--- src/rtl/voice_sequencer.sv ---
// voice_sequencer: per-sample envelope voice scheduler plus round-robin arbiter for the shared multiplier.
// Define VSEQ_WDT_EN to add the envelope-handshake watchdog and its sticky wdt_err_o flag.
module voice_sequencer #(
    parameter int unsigned NUM_VOICES = 3,
    parameter int unsigned WDT_CYCLES = 255
) (
    input  logic       clk_i,
    input  logic       rst_i,
    input  logic       sample_tick_i,
    output logic       env_start_o,
    output logic [1:0] env_voice_idx_o,
    input  logic       env_ready_i,
    input  logic       env_mult_req_i,
    output logic       env_mult_ready_o,
    input  logic       flt_mult_req_i,
    output logic       flt_mult_ready_o,
    output logic       mult_start_o,
    output logic       mult_sel_o,
    input  logic       mult_ready_i,
    output logic       frame_done_o,
    output logic       overrun_o,
    output logic       busy_o
`ifdef VSEQ_WDT_EN
    ,
    output logic       wdt_err_o
`endif
);

    if (NUM_VOICES < 1 || NUM_VOICES > 4) begin : g_bad_voices
        $error("NUM_VOICES must be in 1..4");
    end
    if (WDT_CYCLES < 1 || WDT_CYCLES > 255) begin : g_bad_wdt
        $error("WDT_CYCLES must be in 1..255");
    end

    localparam logic [1:0] LAST_VOICE = 2'(NUM_VOICES - 1);

    typedef enum logic [1:0] {IDLE, START, WAIT, DONE} state_t;

    state_t     state;
    logic [1:0] voice;
    logic       wdt_fire;

    assign env_voice_idx_o = voice;

    always_ff @(posedge clk_i or posedge rst_i) begin
        if (rst_i) begin
            state        <= IDLE;
            voice        <= '0;
            env_start_o  <= 1'b0;
            frame_done_o <= 1'b0;
            overrun_o    <= 1'b0;
            busy_o       <= 1'b0;
        end else begin
            env_start_o  <= 1'b0;
            frame_done_o <= 1'b0;
            // A tick that lands while a frame is still running is dropped, not queued.
            if (sample_tick_i && state != IDLE) overrun_o <= 1'b1;
            case (state)
                IDLE: if (sample_tick_i) begin
                    state       <= START;
                    env_start_o <= 1'b1;
                    busy_o      <= 1'b1;
                end
                START: state <= WAIT;
                WAIT: if (env_ready_i || wdt_fire) begin
                    if (voice == LAST_VOICE) begin
                        state        <= DONE;
                        frame_done_o <= 1'b1;
                    end else begin
                        voice       <= voice + 2'd1;
                        state       <= START;
                        env_start_o <= 1'b1;
                    end
                end
                DONE: begin
                    state  <= IDLE;
                    voice  <= '0;
                    busy_o <= 1'b0;
                end
                default: state <= IDLE;
            endcase
        end
    end

`ifdef VSEQ_WDT_EN
    localparam logic [7:0] WDT_LAST = 8'(WDT_CYCLES - 1);
    logic [7:0] wdt_cnt;

    // Fires on the WDT_CYCLES-th consecutive WAIT cycle without a ready.
    assign wdt_fire = (state == WAIT) && !env_ready_i && (wdt_cnt == WDT_LAST);

    always_ff @(posedge clk_i or posedge rst_i) begin
        if (rst_i) begin
            wdt_cnt   <= '0;
            wdt_err_o <= 1'b0;
        end else begin
            if (state == START) wdt_cnt <= '0;
            else if (state == WAIT && !env_ready_i && !wdt_fire) wdt_cnt <= wdt_cnt + 8'd1;
            if (wdt_fire) wdt_err_o <= 1'b1;
        end
    end
`else
    assign wdt_fire = 1'b0;
`endif

    // Multiplier arbiter: 0 = envelope, 1 = filter.
    logic env_pend, flt_pend, mult_busy, rr_last;
    logic env_want, flt_want, mult_free, grant, grant_sel;

    // Same-cycle requests take part in arbitration so none is lost around a grant or ready.
    assign env_want  = env_pend | env_mult_req_i;
    assign flt_want  = flt_pend | flt_mult_req_i;
    assign mult_free = ~mult_busy | mult_ready_i;
    assign grant     = mult_free & (env_want | flt_want);
    assign grant_sel = (env_want & flt_want) ? ~rr_last : flt_want;

    assign env_mult_ready_o = mult_busy & mult_ready_i & ~mult_sel_o;
    assign flt_mult_ready_o = mult_busy & mult_ready_i &  mult_sel_o;

    always_ff @(posedge clk_i or posedge rst_i) begin
        if (rst_i) begin
            env_pend     <= 1'b0;
            flt_pend     <= 1'b0;
            mult_busy    <= 1'b0;
            rr_last      <= 1'b1;
            mult_start_o <= 1'b0;
            mult_sel_o   <= 1'b0;
        end else begin
            mult_start_o <= grant;
            env_pend     <= env_want & ~(grant & ~grant_sel);
            flt_pend     <= flt_want & ~(grant &  grant_sel);
            if (grant) begin
                mult_sel_o <= grant_sel;
                rr_last    <= grant_sel;
                mult_busy  <= 1'b1;
            end else if (mult_ready_i) begin
                mult_busy <= 1'b0;
            end
        end
    end

endmodule
--- config.mk ---
export PLATFORM = ihp-sg13g2
export DESIGN_NAME = voice_sequencer
export DESIGN_NICKNAME = d
export VERILOG_FILES = /design/src/rtl/voice_sequencer.sv
export SDC_FILE = /design/constraint.sdc
export NUM_CORES = 1
export LEC_CHECK = 0
export BUFFER_PORTS_ARGS = -buffer_cell sg13g2_buf_2
export CAP_MARGIN = 40
export CORE_AREA = 20 20 83 86
export CTS_CLUSTER_SIZE = 5
export DETAILED_ROUTE_END_ITERATION = 6
export DIE_AREA = 0 0 103 106
export GPL_TIMING_DRIVEN = 1
export SKIP_CTS_REPAIR_TIMING = 1
export SLEW_MARGIN = 20
export SYNTH_ARGS = -nofsm -noshare
export SYNTH_HDL_FRONTEND = slang
export SYNTH_SLANG_ARGS = --single-unit
--- constraint.sdc ---
create_clock -name clk_i -period 1.2 [get_ports clk_i]
set_clock_uncertainty 0.05 [all_clocks]
set_input_delay 0.12 -clock clk_i [delete_from_list [all_inputs] [get_ports clk_i]]
set_output_delay 0.12 -clock clk_i [all_outputs]
set_load 0.005 [all_outputs]
### Word level (Yosys, flattened, before mapping)

Cells that the tools add are included.

| cells by class | value |
|---|---|
| add/subtract/negate cells | 1 |
| eq/ne operators | 7 |
| mux-type cells | 19 |
| bitwise gates (word level) | 19 |
| reductions and logical operators | 9 |

Operators by type and width:

| operator | count |
|---|---|
| 1-bit two-way mux | 10 |
| 2-bit two-way mux | 5 |
| 1-bit bitwise AND | 9 |
| 2-bit case mux with 4 select lines | 1 |
| 2-bit nonzero test | 4 |
| 2-bit == test (second input constant) | 3 |
| 2-bit inequality test (second input constant) | 3 |
| 1-bit NOT | 6 |
| 1-bit OR | 4 |
| 1-bit case mux with 2 select lines | 2 |
| 2-bit case mux with 2 select lines | 1 |
| 2-bit AND reduction | 2 |
| 3-bit AND reduction | 1 |
| 2-bit by 1-bit adder with 2-bit output (second input constant) | 1 |
| 2-bit by 1-bit == test with 1-bit output (second input constant) | 1 |
| 2-bit zero test | 1 |
| 1-bit logical AND | 1 |

| storage, ports and cells | value |
|---|---|
| flip-flop bits (word level) | 14 |
| input port bits | 7 |
| output and inout port bits | 10 |
| logic and storage cells | 67 |

### Logic depth before layout (Yosys ltp)

| logic depth | value |
|---|---|
| depth after elaboration | 7 |
| depth in mapped cells | 4 |
| gate-level depth less buffers | 3 |

### Worst setup path after synthesis

Ideal clock, no wire load.

| timing | value |
|---|---|
| path kind | flip-flop to flip-flop |
| start point | register voice[1] (netlist: env_voice_idx_o[1]) |
| end point | register state[1] |
| setup time | 0.118 ns |
| arrival | 0.497 ns |
| data required time | 1.032 ns |
| setup slack | 0.535 ns |
| stages on the path, launching flop included | 4 |
| buffers on the path | 0 |
| period minus slack after synthesis | 0.665 ns |
| path through | dfrbpq_1 nand2b_1 a21oi_1 mux2_1 |

| between the ends | value |
|---|---|
| word-level cells in the longest chain between the ends | 4 |

Ends and longest elaborated chain:

| what | RTL line | RTL |
|---|---|---|
| start: declaration | 41 | `logic [1:0] voice;` |
| start signal: assignment | 71 | `voice <= voice + 2'd1;` |
| 2-bit == test | 67 | `if (voice == LAST_VOICE) begin` |
| 2-bit two-way mux | 67 |  |
| 2-bit two-way mux | 66 | `WAIT: if (env_ready_i \|\| wdt_fire) begin` |
| 2-bit case mux with 4 select lines | 59 | `case (state)` |
| end signal: assignment | 61 | `state <= START;` |
| end signal: assignment | 65 | `START: state <= WAIT;` |
| end signal: assignment | 68 | `state <= DONE;` |
| end: declaration | 40 | `state_t state;` |

No other way between the ends. The select of a mux whose other input is x is not followed.
A chain may end at the register's enable or synchronous reset.

### Final worst setup path

| timing | value |
|---|---|
| start point | register state[0] |
| end point | register voice[1] (netlist: env_voice_idx_o[1]) |

| between the ends | value |
|---|---|
| word-level cells in the longest chain between the ends | 3 |
| elaborated cells between the ends (all ways) | 7 |
| those cells by class | eq/ne: 4; mux: 1; reduce/logical: 2 |

Ends and longest elaborated chain:

| what | RTL line | RTL |
|---|---|---|
| start signal: assignment | 48 | `state <= IDLE;` |
| start signal: assignment | 61 |  |
| start signal: assignment | 65 |  |
| 2-bit == test | 59 |  |
| 2-bit inequality test (no source line) or 2-bit nonzero test (tied branches) | n/a |  |
| 3-bit AND reduction (no source line) | n/a |  |

Parallel ways exist; a longest one is shown, timed or not.

==> run summary <==
Final Instance Count excl. Fillers = 79
Yosys cell types = 18
Commonest non-fill, non-tap cells in the layout = buf_2 (20), dfrbpq_1 (14), nand2b_1 (7)
Startpoint Class = register
CP bufs+invs = 1
Status = completed
Slew Viols, Final = 0
Period utilisation layout = 64.68%
Die span in y = 106 um
DR pass1 iterations = 4
Synth warnings = 1
Syn_nets = 66
Post-synthesis sequential area ratio = 60.39%
DR vias/cell = 5.835
Root Driver = buf_2
Worst stage delay on the critical path = 250 ps
Slowest CP cell = dfrbpq_1
Layout Area Growth over Synthesis = 14.54%
Cell chain of the critical path = buf_1 -> nor4_2 -> nand2b_1
HPWL after DPL = 1487 um
Design area = 0.001301 mm2
Crit path required time = 1210 ps
Global route total overflow = 0
Cell family with most CP delay = flip-flops
Static leakage = 159.3 nW
Antenna violations before repair = 0
Crit Path Category = register to register
Worst-path maximum fanout = 8
Initial Util = 30.10%
Largest net degree at the start of global routing = 9
Area contributors post-synth = dfrbpq_1 (60%), nand2b_1 (5.6%), a21oi_1 (4.0%)
IO Pins = 17
Fmax = 1288 MHz
CTS tree = built
Synth area leader = dfrbpq_1
Post-Route WL = 1820 um
CTS clk-pin slew, worst paths = 80 ps
Cell Rows = 16
Die area = 0.01092 mm2
First-pass GRT wire length = 2901 um
CORE AREA = 0.003774 mm2
Max-Cap Viols = 0
Pwr dens = 986.5 mW/mm2
Max-fanout violation count = 0
Net count, final = 88
DIE WIDTH = 103 um
Initial DRC Count = 21
Top Usage Layer GRT = Metal2
Metal3 Use GR = 4.641%
Setup crit end kind = register
GP Congestion = 0.4912
Tot GR Track Use = 2.466%
RSZ-0062 raised after global routing = no
Crit path DAT = 790 ps
Mapped Cells = 59
ANT nets after route = 0
Leading cell type in the layout, fill and taps excluded = buf_2
Setup WS pre-CTS = 450.9 ps
Htree depth = 1
I/O Buffers = 16
Worst slew pin tran = 177.3 ps
Final hold slack = 69.56 ps
Cts bufs inserted = 3
Inst Count DP = 76
Setup violators final = 0
Post-layout util = 34.47%
Post-layout min period = 776.2 ps
Mapped Area = 0.001136 mm2
Post-synth top area share = 60.39%
PnR worst setup slack = 423.8 ps
Metal4 Usage GRT = 0%
Setup TNS = 0 ps
Worst vdd ir = 3.237 mV
Clk sinks = 14
Placed Area = 0.001274 mm2
DRC violations left = 0
Reg-to-reg slack, setup = 420 ps
Worst hold path class = primary input to register
Vias in the first global route = 500
Ant diodes = 0
Share of cells above drive strength 1 = 31.65%
Worst skew pair latency = 170 ps
Yosys reg bits = 14
Hold Fails Final Rpt = 0
Avg WL per Cell = 23.04 um
CTS max path bufs = 2
Well Taps = 0
Total chip power = 1.283 mW
Via count = 461
Syn_area_per_cell = 19.25 um2
Slew HR = 92.93%
Metal2 Use GR = 5.287%
registers in the layout (all words and copies together), names as in the netlist:
signal / flops
mult_sel_o: 1
env_pend: 1
env_voice_idx_o: 2
env_start_o: 1
overrun_o: 1
frame_done_o: 1
state: 2
mult_start_o: 1
flt_pend: 1
mult_busy: 1
busy_o: 1
rr_last: 1
final cells by class:
type	count	area [um2]
inverters	5	27.22
repair buffers	18	161.5
flip-flops and latches	14	685.8
multi-input cells	39	399.2
clock buffers	3	27.22
fillers	252	2473
worst min-delay path, stage by stage:
cell	delay, ps
buf_2	60
o21ai_1	40
nand2b_1	40
cell families after synthesis:
| logic type | after synthesis | synth area share (%) |
|---|---|---|
| buffers and inverters | 6 | 4.473 |
| AO/OA/AOI/OAI | 13 | 11.02 |
| flip-flops | 14 | 60.39 |
| multiplexers | 2 | 3.195 |
| AND/OR/NAND/NOR | 24 | 20.93 |
synth_stat cells, drive strengths merged:
library cell / n
a22oi: 2
o21ai: 5
mux2: 2
nor4: 2
or2: 1
nor2b: 3
nand3: 1
a21o: 1
nand2b: 7
nand2: 3
inv: 5
dfrbpq: 14
a21oi: 5
buf: 1
nor3: 1
nor2: 6
power by group:
part	internal (mW)	switching [mW]
sequential	0.786	0.0734
combinational	0.147	0.139
clock	0.0504	0.0873
metal layers:
layer	vias up	wire length [um]
Metal1	249	-
Metal2	207	842
Metal3	5	958
Metal5	-	0
Metal4	0	20
final timing paths:
check,cells past startpoint,endpoint,from
worst max-delay path,3,env_voice_idx_o[1],state[0]
worst min-delay path,3,overrun_o,sample_tick_i
worst max register to register,3,env_voice_idx_o[1],state[0]
worst min register to register,1,overrun_o,overrun_o
max in group asynchronous,3,env_start_o,rst_i
min in group asynchronous,2,mult_sel_o,rst_i
Note: power is estimated with default switching activity, not from simulation.
